This run uses the ASAP7 PDK with modified .lib files. The gates' delay, capacitance and power values were changed, so the results differ from those of the original ASAP7. The other PDK files (.lef, .gds, wire RC) are unchanged.

--- src/rtl/rv32i_types.sv ---
// rv32i_types: shared CDB payload layout, source ids and round-robin helper
package rv32i_types;
  localparam int CDB_TAG_W = 4;
  localparam int CDB_PTR_W = 4;
  typedef enum logic [1:0] {SRC_ALU = 2'd0, SRC_MDU = 2'd1, SRC_LSU = 2'd2} src_e;
  typedef struct packed {
    logic [CDB_TAG_W-1:0] tag;
    logic [CDB_PTR_W-1:0] inst_id;
    logic [31:0]          wdata;
  } cdb_pkt_t;
  function automatic src_e src_add(src_e s, logic [1:0] k);
    logic [2:0] t;
    logic [2:0] u;
    t = {1'b0, s} + {1'b0, k};
    u = t >= 3'd3 ? t - 3'd3 : t;
    return src_e'(u[1:0]);
  endfunction
endpackage

--- src/rtl/cdb_src_fifo.sv ---
// cdb_src_fifo: per-source result queue with ready derived from registered count
module cdb_src_fifo #(
  parameter int DW     = 40,
  parameter int QDEPTH = 2
) (
  input  logic          clk,
  input  logic          rst,
  input  logic          flush,
  input  logic          valid,
  output logic          ready,
  input  logic [DW-1:0] din,
  input  logic          pop,
  output logic          nonempty,
  output logic [DW-1:0] head
);
  localparam int AW = $clog2(QDEPTH);
  localparam int CW = $clog2(QDEPTH + 1);
  logic [AW-1:0] wr_q, wr_d, rd_q, rd_d;
  logic [CW-1:0] cnt_q, cnt_d;
  logic [DW-1:0] mem_q [QDEPTH];
  logic          push;
  always_comb begin
    ready    = cnt_q != CW'(QDEPTH);
    nonempty = cnt_q != '0;
    push     = valid && ready && !flush;
    head     = mem_q[rd_q];
    wr_d     = flush ? '0 : wr_q + AW'(push);
    rd_d     = flush ? '0 : rd_q + AW'(pop);
    cnt_d    = flush ? '0 : cnt_q + CW'(push) - CW'(pop);
  end
  always_ff @(posedge clk) begin
    if (rst) begin
      wr_q  <= '0;
      rd_q  <= '0;
      cnt_q <= '0;
    end else begin
      wr_q  <= wr_d;
      rd_q  <= rd_d;
      cnt_q <= cnt_d;
    end
  end
  always_ff @(posedge clk) begin
    if (push) mem_q[wr_q] <= din;
  end
endmodule

--- src/rtl/cdb_arb.sv ---
// cdb_arb: three queued result sources arbitrated round-robin onto one common data bus
module cdb_arb
  import rv32i_types::*;
#(
  parameter int TAG_W  = CDB_TAG_W,
  parameter int PTR_W  = CDB_PTR_W,
  parameter int QDEPTH = 2
) (
  input  logic             clk,
  input  logic             rst,
  input  logic             flush,
  input  logic             alu_valid,
  output logic             alu_ready,
  input  logic [TAG_W-1:0] alu_tag,
  input  logic [PTR_W-1:0] alu_inst_id,
  input  logic [31:0]      alu_wdata,
  input  logic             mdu_valid,
  output logic             mdu_ready,
  input  logic [TAG_W-1:0] mdu_tag,
  input  logic [PTR_W-1:0] mdu_inst_id,
  input  logic [31:0]      mdu_wdata,
  input  logic             lsu_valid,
  output logic             lsu_ready,
  input  logic [TAG_W-1:0] lsu_tag,
  input  logic [PTR_W-1:0] lsu_inst_id,
  input  logic [31:0]      lsu_wdata,
  output logic             cdb_wr,
  output logic [TAG_W-1:0] cdb_tag,
  output logic [PTR_W-1:0] cdb_inst_id,
  output logic [31:0]      cdb_wdata,
  output logic [1:0]       cdb_src
);
  localparam int DW = TAG_W + PTR_W + 32;
  logic [2:0]         valid, ready, nonempty, pop;
  logic [2:0][DW-1:0] din, head;
  logic [DW-1:0]      gnt_pkt;
  logic               any, gnt;
  src_e               rr_q, rr_d, gnt_idx;
  assign valid = {lsu_valid, mdu_valid, alu_valid};
  assign din   = {{lsu_tag, lsu_inst_id, lsu_wdata}, {mdu_tag, mdu_inst_id, mdu_wdata}, {alu_tag, alu_inst_id, alu_wdata}};
  assign {lsu_ready, mdu_ready, alu_ready} = ready;
  for (genvar i = 0; i < 3; i++) begin : g_q
    cdb_src_fifo #(.DW(DW), .QDEPTH(QDEPTH)) u_fifo (
      .clk      (clk),
      .rst      (rst),
      .flush    (flush),
      .valid    (valid[i]),
      .ready    (ready[i]),
      .din      (din[i]),
      .pop      (pop[i]),
      .nonempty (nonempty[i]),
      .head     (head[i])
    );
  end
  always_comb begin
    any     = 1'b0;
    gnt_idx = rr_q;
    for (int k = 2; k >= 0; k--) begin
      if (nonempty[src_add(rr_q, 2'(k))]) begin
        any     = 1'b1;
        gnt_idx = src_add(rr_q, 2'(k));
      end
    end
    gnt         = any && !flush;
    pop         = gnt ? 3'b001 << gnt_idx : 3'b000;
    gnt_pkt     = gnt ? head[gnt_idx] : '0;
    rr_d        = gnt ? src_add(gnt_idx, 2'd1) : rr_q;
    cdb_wr      = gnt;
    cdb_src     = gnt ? gnt_idx : 2'd0;
    {cdb_tag, cdb_inst_id, cdb_wdata} = gnt_pkt;
  end
  always_ff @(posedge clk) begin
    rr_q <= rst ? SRC_ALU : rr_d;
  end
endmodule

--- config.mk ---
export PLATFORM = asap7
export DESIGN_NAME = cdb_arb
export DESIGN_NICKNAME = d
export VERILOG_FILES = /design/src/rtl/rv32i_types.sv /design/src/rtl/cdb_src_fifo.sv /design/src/rtl/cdb_arb.sv
export SDC_FILE = /design/constraint.sdc
export NUM_CORES = 1
export LEC_CHECK = 0
export BUFFER_PORTS_ARGS = -buffer_cell BUFx2_ASAP7_75t_R
export CORE_ASPECT_RATIO = 0.9
export CORE_MARGIN = 1
export CORE_UTILIZATION = 63
export CORNER = TC
export DETAILED_ROUTE_END_ITERATION = 10
export GPL_TIMING_DRIVEN = 0
export PLACE_DENSITY_LB_ADDON = 0.3
export RECOVER_POWER = 25
export SYNTH_ARGS = -nofsm -noshare
export SYNTH_HDL_FRONTEND = slang
export SYNTH_HIERARCHICAL = 1
export SYNTH_MINIMUM_KEEP_SIZE = 0
export SYNTH_SLANG_ARGS = --single-unit
export TC_NLDM_LIB_FILES = /design/modified/asap7sc7p5t_AO_RVT_TT_nldm_211120.lib /design/modified/asap7sc7p5t_INVBUF_RVT_TT_nldm_220122.lib /design/modified/asap7sc7p5t_OA_RVT_TT_nldm_211120.lib /design/modified/asap7sc7p5t_SIMPLE_RVT_TT_nldm_211120.lib /design/modified/asap7sc7p5t_SEQ_RVT_TT_nldm_220123.lib
export TNS_END_PERCENT = 5
--- constraint.sdc ---
# times in ps, capacitances in fF
create_clock -name clk -period 780 [get_ports clk]
set_clock_uncertainty 20 [all_clocks]
set_input_delay 39 -clock clk [delete_from_list [all_inputs] [get_ports clk]]
set_output_delay 39 -clock clk [all_outputs]
set_load 1 [all_outputs]
--- asap7_excerpts/config.mk ---
# Some lines of asap7/config.mk
# The design's config.mk overrides what is set with ?=.
export DONT_USE_CELLS          = *x1p*_ASAP7* *xp*_ASAP7*
export DONT_USE_CELLS          += SDF* ICG*
export IO_PLACER_H             ?= M4
export IO_PLACER_V             ?= M5
export PLACE_DENSITY ?= 0.60
export MIN_ROUTING_LAYER       ?= M2
export MIN_CLK_ROUTING_LAYER   ?= M4
export MAX_ROUTING_LAYER       ?= M7
--- asap7_excerpts/tech.lef ---
# Some lines of asap7/lef/asap7_tech_1x_201209.lef
LAYER M1
  TYPE ROUTING ;
  DIRECTION VERTICAL ;
  PITCH 0.036 ;
  WIDTH 0.018 ;
END M1
LAYER M2
  TYPE ROUTING ;
  DIRECTION HORIZONTAL ;
  WIDTH 0.018 ;
  PITCH 0.045 0.036 ;
END M2
LAYER M3
  TYPE ROUTING ;
  DIRECTION VERTICAL ;
  PITCH 0.036 ;
  WIDTH 0.018 ;
END M3
LAYER M4
  TYPE ROUTING ;
  DIRECTION HORIZONTAL ;
  PITCH 0.048 ;
  WIDTH 0.024 ;
END M4
LAYER M5
  TYPE ROUTING ;
  DIRECTION VERTICAL ;
  PITCH 0.048 ;
  WIDTH 0.024 ;
END M5
LAYER M6
  TYPE ROUTING ;
  DIRECTION HORIZONTAL ;
  PITCH 0.064 ;
  WIDTH 0.032 ;
END M6
LAYER M7
  TYPE ROUTING ;
  DIRECTION VERTICAL ;
  PITCH 0.064 ;
  WIDTH 0.032 ;
  TYPE ROUTING ;
  DIRECTION VERTICAL ;
END M7
# Some lines of asap7/lef/asap7sc7p5t_28_R_1x_220121a.lef
SITE asap7sc7p5t
  CLASS CORE ;
  SIZE 0.054 BY 0.270 ;
END asap7sc7p5t
--- asap7_excerpts/setRC.tcl ---
# Some lines of asap7/setRC.tcl
# Resistance in kohm and capacitance in fF, per um of wire. Final timing uses extracted values instead.
set_layer_rc -layer M2 -resistance 4.62311E-02 -capacitance 1.84542E-01
set_layer_rc -layer M3 -resistance 3.63251E-02 -capacitance 1.53955E-01
set_layer_rc -layer M4 -resistance 2.03083E-02 -capacitance 1.89434E-01
set_layer_rc -layer M5 -resistance 1.93005E-02 -capacitance 1.71593E-01
set_layer_rc -layer M6 -resistance 1.18619E-02 -capacitance 1.76146E-01
set_layer_rc -layer M7 -resistance 1.25311E-02 -capacitance 1.47030E-01
set_wire_rc -signal -resistance 3.23151E-02 -capacitance 1.73323E-01
set_wire_rc -clock -resistance 5.13971E-02 -capacitance 1.44549E-01
--- asap7_excerpts/modified/cells.lib ---
/* modified .lib (not the original values) */
/* An excerpt, not the whole library; the values are the modified ones that the flow read. It holds,
   for a selection of cell families, the type with the most total area after synthesis. Some cells
   of the worst setup path after synthesis are included. Delay tables are given for some arcs of
   that path, cut to the rows and columns near its slews and loads. The other tables are samples,
   cut to their first index points. Units and nominal conditions, the same in each file, are given
   once. Other cells, attributes and tables are omitted. */
/* /design/modified/asap7sc7p5t_AO_RVT_TT_nldm_211120.lib (modified) */
library (asap7sc7p5t_AO_RVT_TT_nldm_211120) {
  delay_model : table_lookup;
  capacitive_load_unit (1,ff);
  leakage_power_unit : "1pW";
  time_unit : "1ps";
  voltage_unit : "1V";
  nom_voltage : 0.7;
  lu_table_template (delay_template_7x7_x1) {
    variable_1 : input_net_transition;
    variable_2 : total_output_net_capacitance;
  }
  power_lut_template (power_template_7x7_x1) {
    variable_1 : input_transition_time;
    variable_2 : total_output_net_capacitance;
  }
  cell (AOI21x1_ASAP7_75t_R) {
    area : 0.11664;
    leakage_power () {
      value : 168.855;
    }
    pin (Y) {
      direction : output;
      function : "(!A1 * !B) + (!A2 * !B)";
      timing () {
        related_pin : "A1";
        timing_sense : negative_unate;
        timing_type : combinational;
        cell_rise (delay_template_7x7_x1) {
          index_1 ("5, 10, 20");
          index_2 ("0.36, 0.72");
          values ( \
            "11.1846, 13.2763", \
            "12.8918, 14.9637", \
            "15.4391, 17.9332" \
          );
        }
      }
      internal_power () {
        related_pin : "B";
        when : "(!A1 * !A2)";
        rise_power (power_template_7x7_x1) {
          index_1 ("5, 10, 20");
          index_2 ("0.36, 0.72, 1.44");
          values ( \
            "0.43629, 0.443079, 0.451362", \
            "0.426409, 0.434852, 0.442491", \
            "0.425958, 0.425853, 0.428504" \
          );
        }
      }
    }
    pin (A1) {
      direction : input;
      capacitance : 1.29052;
    }
    pin (A2) {
      direction : input;
      capacitance : 1.11742;
    }
    pin (B) {
      direction : input;
      capacitance : 1.31587;
    }
  }
}
/* /design/modified/asap7sc7p5t_INVBUF_RVT_TT_nldm_220122.lib (modified) */
library (asap7sc7p5t_INVBUF_RVT_TT_nldm_211120) {
  lu_table_template (delay_template_7x7_x1) {
    variable_1 : input_net_transition;
    variable_2 : total_output_net_capacitance;
  }
  cell (BUFx2_ASAP7_75t_R) {
    area : 0.0729;
    leakage_power () {
      value : 311.051;
    }
    pin (Y) {
      direction : output;
      function : "A";
      timing () {
        related_pin : "A";
        timing_sense : positive_unate;
        timing_type : combinational;
        cell_fall (delay_template_7x7_x1) {
          index_1 ("10, 20, 40");
          index_2 ("2.88, 5.76, 11.52");
          values ( \
            "18.812, 23.0754, 30.9151", \
            "21.7235, 25.9326, 33.8549", \
            "27.0715, 31.3516, 39.223" \
          );
        }
      }
    }
    pin (A) {
      direction : input;
      capacitance : 0.710591;
    }
  }
  cell (INVx1_ASAP7_75t_R) {
    area : 0.04374;
    leakage_power () {
      value : 77.7614;
    }
    pin (Y) {
      direction : output;
      function : "!A";
      timing () {
        related_pin : "A";
        timing_sense : negative_unate;
        timing_type : combinational;
        cell_fall (delay_template_7x7_x1) {
          index_1 ("40, 80, 160");
          index_2 ("0.72, 1.44");
          values ( \
            "14.4632, 19.4266", \
            "18.9197, 25.8525", \
            "24.5452, 34.0504" \
          );
        }
      }
    }
    pin (A) {
      direction : input;
      capacitance : 0.936091;
    }
  }
}
/* /design/modified/asap7sc7p5t_OA_RVT_TT_nldm_211120.lib (modified) */
library (asap7sc7p5t_OA_RVT_TT_nldm_211120) {
  lu_table_template (delay_template_7x7_x1) {
    variable_1 : input_net_transition;
    variable_2 : total_output_net_capacitance;
  }
  power_lut_template (power_template_7x7_x1) {
    variable_1 : input_transition_time;
    variable_2 : total_output_net_capacitance;
  }
  cell (OA21x2_ASAP7_75t_R) {
    area : 0.10206;
    leakage_power () {
      value : 280.959;
    }
    pin (Y) {
      direction : output;
      function : "(A1 * B) + (A2 * B)";
      timing () {
        related_pin : "A1";
        timing_sense : positive_unate;
        timing_type : combinational;
        cell_rise (delay_template_7x7_x1) {
          index_1 ("5, 10, 20, 40, 80");
          index_2 ("1.44, 2.88");
          values ( \
            "19.5625, 22.9828", \
            "20.973, 24.391", \
            "24.0431, 27.4092", \
            "29.2213, 32.6602", \
            "36.3554, 39.8868" \
          );
        }
      }
      internal_power () {
        related_pin : "B";
        when : "(!A1 * A2)";
        rise_power (power_template_7x7_x1) {
          index_1 ("5, 10, 20");
          index_2 ("1.44, 2.88");
          values ( \
            "0.200809, 0.210513", \
            "0.196528, 0.20594", \
            "0.19169, 0.196048" \
          );
        }
      }
    }
    pin (A1) {
      direction : input;
      capacitance : 0.587965;
    }
    pin (A2) {
      direction : input;
      capacitance : 0.619984;
    }
    pin (B) {
      direction : input;
      capacitance : 0.607013;
    }
  }
}
/* /design/modified/asap7sc7p5t_SIMPLE_RVT_TT_nldm_211120.lib (modified) */
library (asap7sc7p5t_SIMPLE_RVT_TT_nldm_211120) {
  lu_table_template (delay_template_7x7_x1) {
    variable_1 : input_net_transition;
    variable_2 : total_output_net_capacitance;
  }
  cell (AND3x1_ASAP7_75t_R) {
    area : 0.08748;
    leakage_power () {
      value : 253.915;
    }
    pin (Y) {
      direction : output;
      function : "(A * B * C)";
      timing () {
        related_pin : "C";
        timing_sense : positive_unate;
        timing_type : combinational;
        cell_rise (delay_template_7x7_x1) {
          index_1 ("10, 20, 40");
          index_2 ("1.44, 2.88, 5.76");
          values ( \
            "32.7912, 40.3507, 54.1735", \
            "34.8289, 42.3701, 56.1855", \
            "38.3313, 45.9858, 59.868" \
          );
        }
      }
    }
    pin (A) {
      direction : input;
      capacitance : 0.631038;
    }
    pin (B) {
      direction : input;
      capacitance : 0.591726;
    }
    pin (C) {
      direction : input;
      capacitance : 0.59095;
    }
  }
  cell (NAND2x1_ASAP7_75t_R) {
    area : 0.08748;
    leakage_power () {
      value : 131.379;
    }
    pin (Y) {
      direction : output;
      function : "(!A) + (!B)";
      timing () {
        related_pin : "B";
        timing_sense : negative_unate;
        timing_type : combinational;
        cell_rise (delay_template_7x7_x1) {
          index_1 ("40, 80, 160");
          index_2 ("2.88, 5.76, 11.52");
          values ( \
            "28.9896, 40.5617, 62.6637", \
            "39.4654, 54.206, 77.0072", \
            "54.3417, 74.8058, 105.002" \
          );
        }
      }
    }
    pin (A) {
      direction : input;
      capacitance : 1.17832;
    }
    pin (B) {
      direction : input;
      capacitance : 1.17849;
    }
  }
  cell (NOR2x1_ASAP7_75t_R) {
    area : 0.08748;
    leakage_power () {
      value : 195.309;
    }
    pin (Y) {
      direction : output;
      function : "(!A * !B)";
      timing () {
        related_pin : "A";
        timing_sense : negative_unate;
        timing_type : combinational;
        cell_rise (delay_template_7x7_x1) {
          index_1 ("5, 10");
          index_2 ("0.72, 1.44");
          values ( \
            "11.1104, 14.469", \
            "12.9104, 16.2955" \
          );
        }
      }
    }
    pin (A) {
      direction : input;
      capacitance : 1.11151;
    }
    pin (B) {
      direction : input;
      capacitance : 1.12907;
    }
  }
  cell (OR3x2_ASAP7_75t_R) {
    area : 0.10206;
    pin (Y) {
      direction : output;
      function : "(A) + (B) + (C)";
      timing () {
        related_pin : "A";
        timing_sense : positive_unate;
        timing_type : combinational;
        cell_fall (delay_template_7x7_x1) {
          index_1 ("5, 10, 20, 40");
          index_2 ("1.44, 2.88, 5.76, 11.52");
          values ( \
            "30.7417, 34.6481, 40.868, 51.2204", \
            "31.7373, 35.6357, 41.8606, 52.2336", \
            "34.1772, 38.0716, 44.3006, 54.6945", \
            "39.9278, 43.8046, 50.0217, 60.3954" \
          );
        }
      }
    }
    pin (A) {
      direction : input;
      capacitance : 0.680179;
    }
    pin (B) {
      direction : input;
      capacitance : 0.633779;
    }
    pin (C) {
      direction : input;
      capacitance : 0.66754;
    }
  }
  cell (OR4x1_ASAP7_75t_R) {
    area : 0.10206;
    leakage_power () {
      value : 151.006;
    }
    pin (Y) {
      direction : output;
      function : "(A) + (B) + (C) + (D)";
    }
    pin (A) {
      direction : input;
      capacitance : 0.685601;
    }
    pin (B) {
      direction : input;
      capacitance : 0.634633;
    }
    pin (C) {
      direction : input;
      capacitance : 0.629944;
    }
    pin (D) {
      direction : input;
      capacitance : 0.652317;
    }
  }
  cell (XNOR2x2_ASAP7_75t_R) {
    area : 0.16038;
    leakage_power () {
      value : 477.805;
    }
    pin (Y) {
      direction : output;
      function : "(A * B) + (!A * !B)";
      timing () {
        related_pin : "A";
        timing_sense : positive_unate;
        timing_type : combinational;
        when : "B";
        cell_rise (delay_template_7x7_x1) {
          index_1 ("5, 10");
          index_2 ("1.44, 2.88");
          values ( \
            "23.0144, 26.8985", \
            "24.2279, 28.1114" \
          );
        }
      }
    }
    pin (A) {
      direction : input;
      capacitance : 1.00183;
    }
    pin (B) {
      direction : input;
      capacitance : 0.968558;
    }
  }
}
/* /design/modified/asap7sc7p5t_SEQ_RVT_TT_nldm_220123.lib (modified) */
library (asap7sc7p5t_SEQ_RVT_TT_nldm_220123) {
  lu_table_template (delay_template_7x7) {
    variable_1 : input_net_transition;
    variable_2 : total_output_net_capacitance;
  }
  power_lut_template (passive_power_template_7x1) {
    variable_1 : input_transition_time;
  }
  cell (DFFHQNx1_ASAP7_75t_R) {
    area : 0.2916;
    leakage_power () {
      value : 443.392;
    }
    pin (QN) {
      direction : output;
      function : "IQN";
      timing () {
        related_pin : "CLK";
        timing_sense : non_unate;
        timing_type : rising_edge;
        cell_fall (delay_template_7x7) {
          index_1 ("5, 10");
          index_2 ("5.76, 11.52");
          values ( \
            "68.5164, 88.3227", \
            "70.1854, 89.9868" \
          );
        }
      }
    }
    pin (CLK) {
      direction : input;
      capacitance : 0.517462;
      internal_power () {
        when : "(!D * !QN)";
        fall_power (passive_power_template_7x1) {
          index_1 ("5, 10, 20");
          values ( \
            "0.786157, 0.781455, 0.773373" \
          );
        }
      }
    }
    pin (D) {
      direction : input;
      capacitance : 0.609116;
    }
    ff (IQN,IQNN) {
      clocked_on : "CLK";
      next_state : "!D";
    }
  }
}
Results with the modified .lib:
# The excerpt's cells in the synthesized netlist
[synth_cells_by_type]
columns = ["lib_cell", "count", "area_um2"]
rows = [
  ["DFFHQNx1", 254, 74.066],
  ["OA21x2", 169, 17.248],
  ["AOI21x1", 120, 13.997],
  ["AND3x1", 142, 12.422],
  ["NAND2x1", 128, 11.197],
  ["INVx1", 171, 7.480],
  ["BUFx2", 75, 5.468],
  ["OR4x1", 15, 1.531],
  ["XNOR2x2", 9, 1.443],
  ["NOR2x1", 5, 0.437],
  ["OR3x2", 1, 0.102],
  ["types not in the excerpt (23)", 412, 41.568],
  ["all cells", 1501, 186.959],
]

# Slew, load and delay along the worst setup path after synthesis
# OpenSTA, ideal clock, no wires.
[synth_launch]
path_type = "flip-flop to flip-flop"
launch_clk_at_ps = 0.0
[synth_path_arcs]
columns = ["lib_cell", "pins", "edge_in_out", "input_slew_ps", "load_cap_fF", "arc_delay_ps", "t_out_ps"]
rows = [
  ["DFFHQNx1", "CLK -> QN", "rise -> fall", 0.0, 6.98, 71.0, 71.0],
  ["NAND2x1", "B -> Y", "fall -> rise", 58.3, 5.28, 44.6, 115.7],
  ["INVx1", "A -> Y", "rise -> fall", 56.4, 0.97, 18.3, 134.0],
  ["OA211x2", "C -> Y", "fall -> fall", 20.6, 0.71, 37.4, 171.4],
  ["BUFx2", "A -> Y", "fall -> fall", 12.2, 4.56, 21.9, 193.3],
  ["OR3x2", "A -> Y", "fall -> fall", 16.0, 4.74, 41.1, 234.4],
  ["BUFx2", "A -> Y", "fall -> fall", 24.4, 5.89, 27.3, 261.8],
  ["AND2x2", "B -> Y", "fall -> fall", 19.7, 4.13, 34.7, 296.4],
  ["INVx1", "A -> Y", "fall -> rise", 22.0, 1.59, 17.9, 314.3],
  ["AND3x1", "C -> Y", "rise -> rise", 21.2, 1.59, 35.8, 350.2],
  ["OA21x2", "A1 -> Y", "rise -> rise", 23.7, 0.58, 23.0, 373.1],
  ["OA21x2", "A1 -> Y", "rise -> rise", 8.9, 0.61, 18.7, 391.8],
]
[synth_path_end]
t_arrival_ps = 391.8
required_ps = 743.1
slack_ps = 351.3

Results with the modified .lib:
==> reports/results.tsv <==
stage	metric	value	unit
sta	fin crit share	0.6900	
cells_and_area	most common cell after layout, fill and taps aside	BUFx2	
pwr	maximum VDD drop	2.701	mV
logic_synthesis	ys async rst share	0	
grt	M4 Use GR	0.03233	
cells_and_area	Finished Layout Cells	2217	
sta	crit path time final	538.2	ps
grt	Most Crowded Layer GR	M2	
die	row count	60	
cells_and_area	Design Area, Final	236.6	µm²
cts	Num CTS Buffers	25	
grt	largest net degree at the start of global routing	15	
sta	Max transition margin	0.7441	
routing	via density per instance	7.410	
die	die width	20.16	µm
cells_and_area	register area	74.07	µm²
pwr	pwr dens	7199	nW/µm²
worst_hold_path	HP Class	primary input to flip-flop	
critical_path	most frequent cell on the critical path	BUFx2	
grt	GR Util M3	0.3508	
sta	Setup WS post-layout	241.8	ps
sta	Min Hold Slack	2.853	ps
die	Initial Util	0.6380	
logic_synthesis	Synth Net Count	1627	
routing	total wire length	5096	µm
critical_path	CP Class	flip-flop to output pin	
status	status	finished clean	
critical_path	crit-path leading delay family	compound AO/OA/AOI/OAI gates	
grt	GRT Resource Usage Total	0.1609	
critical_path	Crit-path slowest cell	DFFHQNx1	
die	chip height	18.34	µm
sta	RSZ-0062 raised after global routing	false	
logic_synthesis	Seq/Total Area, Yosys	0.3962	
cts	postcts setup bufs	0	
routing	Avg WL per Cell	2.299	µm
cells_and_area	nets	2205	
sta	Max Fclk	1.858	GHz
logic_synthesis	Main synth FF type	DFFHQNx1	
routing	Antenna Violating Nets Remaining	0	
critical_path	Worst Path Required	721	ps
grt	Remaining Overflow, GRT	0	
place	DP HPWL	3447	µm
run	max-cap violation count	0	
place	DP Worst Slack	318.4	ps
cells_and_area	most frequent cells in the layout	BUFx2 (645), DFFHQNx1 (254), INVx1 (171)	
die	die area	369.7	µm²
cells_and_area	share of cells above drive strength 1	0.5074	
place	DP Area	202.9	µm²
cts	clk sinks	254	
sta	fin. max-slew vios	0	
cts	Clock Tree Buf Depth	3	
routing	DRT iter0 DRCs	296	
cells_and_area	ant diodes	0	
cts	worst skew pair latency	85	ps
cts	Clock transition at path regs	16	ps
sta	measured slew at the worst slew-check pin	81.90	ps
logic_synthesis	Syn Area/Cell	0.1246	µm²
critical_path	Buf+Inv Stages, Crit Path	4	
sta	setup TNS	0	ps
grt	M2 usage	0.3560	
pwr	leakage power	402.3	nW
cells_and_area	area of the multi-input gates	93.47	µm²
critical_path	slowest stage delay, CP	79	ps
critical_path	critical path, cell by cell	NAND2x1 -> INVx1 -> OA211x2 -> BUFx2 -> OR3x2 -> BUFx2 -> AO22x1 -> OA21x2 -> BUFx2	
cells_and_area	Layout fillers	1304	
place	Placed Cells	1792	
routing	Post-route DRC	0	
sta	Fin. Hold Viols	0	
logic_synthesis	#FFs+latches synth	254	
grt	number of global-route vias before repair	15090	
logic_synthesis	post-synthesis cell count	1501	
place	I/O Buffers	171	
routing	Vias	16430	
cts	Root Driver	BUFx4	
cts	H-Tree Depth	1	
grt	global-route wire length before repair	7745	µm
critical_path	Worst EP arrival	479	ps
critical_path	CP max FO	10	
logic_synthesis	area of the mapped netlist	187.0	µm²
logic_synthesis	Synth Warn #	35	
routing	TritonRoute pass-1 iters	4	
cells_and_area	synthesis-to-finish area growth	26.53	%
cts	CTS tree	built	
place	gpl congestion	0.6039	
logic_synthesis	post-synth cell types	34	
die	I/O pin cnt	172	
critical_path	crit end category	output pin	
sta	# setup viols final	0	
critical_path	CP startpoint kind	flip-flop	
die	total core area	293.1	µm²
==> state kept, by name (all words and copies together), names as in the netlist <==
register / cells
rr_q: 2
g_q.u_fifo/rd_q: 3
g_q.u_fifo/wr_q: 3
g_q.u_fifo/mem_q: 240
g_q.u_fifo/cnt_q: 6
==> power breakdown <==
part / total [mW] / switching, mW / internal [mW]
Sequential: 0.777 / 0.0585 / 0.718
Clock: 0.369 / 0.151 / 0.218
Combinational: 0.557 / 0.218 / 0.339
Total: 1.70 / 0.427 / 1.28
==> worst reg2reg max path: stages, from the launching register on <==
cell and delay (ps):
DFFHQNx1 79, NAND2x1 52, INVx1 23, OA211x2 39, BUFx2 23, OR3x2 48, BUFx2 35, AND2x2 41
INVx1 20, AND3x1 38, AOI211x1 21, OA21x2 31, BUFx2 15
==> metal layers <==
layer	wire length, µm	vias to the layer above
M1	-	6225
M7	0	-
M6	0	0
M3	2625	1376
M2	1611	8639
M5	202	0
M4	656	188
==> cell families after synthesis <==
family / synth area share
simple gates: 0.1544
compound gates: 0.3388
flops: 0.3962
buf+inv: 0.1029
xor+xnor: 0.007721
==> synth_stat cells (all sizes together), types with 11 or more instances <==
| library cell | n | area share |
|---|---|---|
| AO22 | 11 | 0.0077 |
| OA211 | 13 | 0.0081 |
| BUF | 131 | 0.061 |
| INV | 176 | 0.042 |
| OA21 | 169 | 0.092 |
| DFFHQN | 254 | 0.40 |
| AND2 | 16 | 0.0087 |
| OR4 | 15 | 0.0082 |
| AO32 | 15 | 0.010 |
| NAND2 | 131 | 0.062 |
| AOI21 | 120 | 0.075 |
| AND3 | 142 | 0.066 |
| OAI21 | 16 | 0.010 |
| AO21 | 261 | 0.13 |
==> worst paths after layout <==
check	start	to	slack, ps	cells after the start
max	g_q[0].u_fifo/cnt_q[0]	cdb_wdata[20]	242	9
min	alu_tag[0]	g_q[0].u_fifo/mem_q[1][36]	3	5
max reg2reg	g_q[0].u_fifo/cnt_q[0]	g_q[1].u_fifo/cnt_q[1]	287	12
min reg2reg	g_q[1].u_fifo/mem_q[1][27]	g_q[1].u_fifo/mem_q[1][27]	56	2
==> repair_timing <==
action	CTS	global route
endpoints found under the hold margin	254	20
hold buffers	368	12
gates resized for setup	0	0
==> area by class of cell <==
class                           instances  area share
Multi-Input combinational cell        940      0.3951
Sequential cell                       254      0.3131
Timing Repair Buffer                  551      0.1698
Buffer                                131     0.04678
Inverter                              176     0.03297
Clock buffer                           40     0.02613
Tap cell                              120     0.01479
Clock inverter                          5    0.001294
==> through the flow <==
stage          power (mW)  utilization
6_report            1.703       0.8072
5_1_grt             1.730       0.8072
4_1_cts             1.688       0.8061
3_5_place_dp        1.260       0.6924
3_3_place_gp        1.254       0.6924
2_1_floorplan       1.181            -
Power figures use the tool's default switching activity.
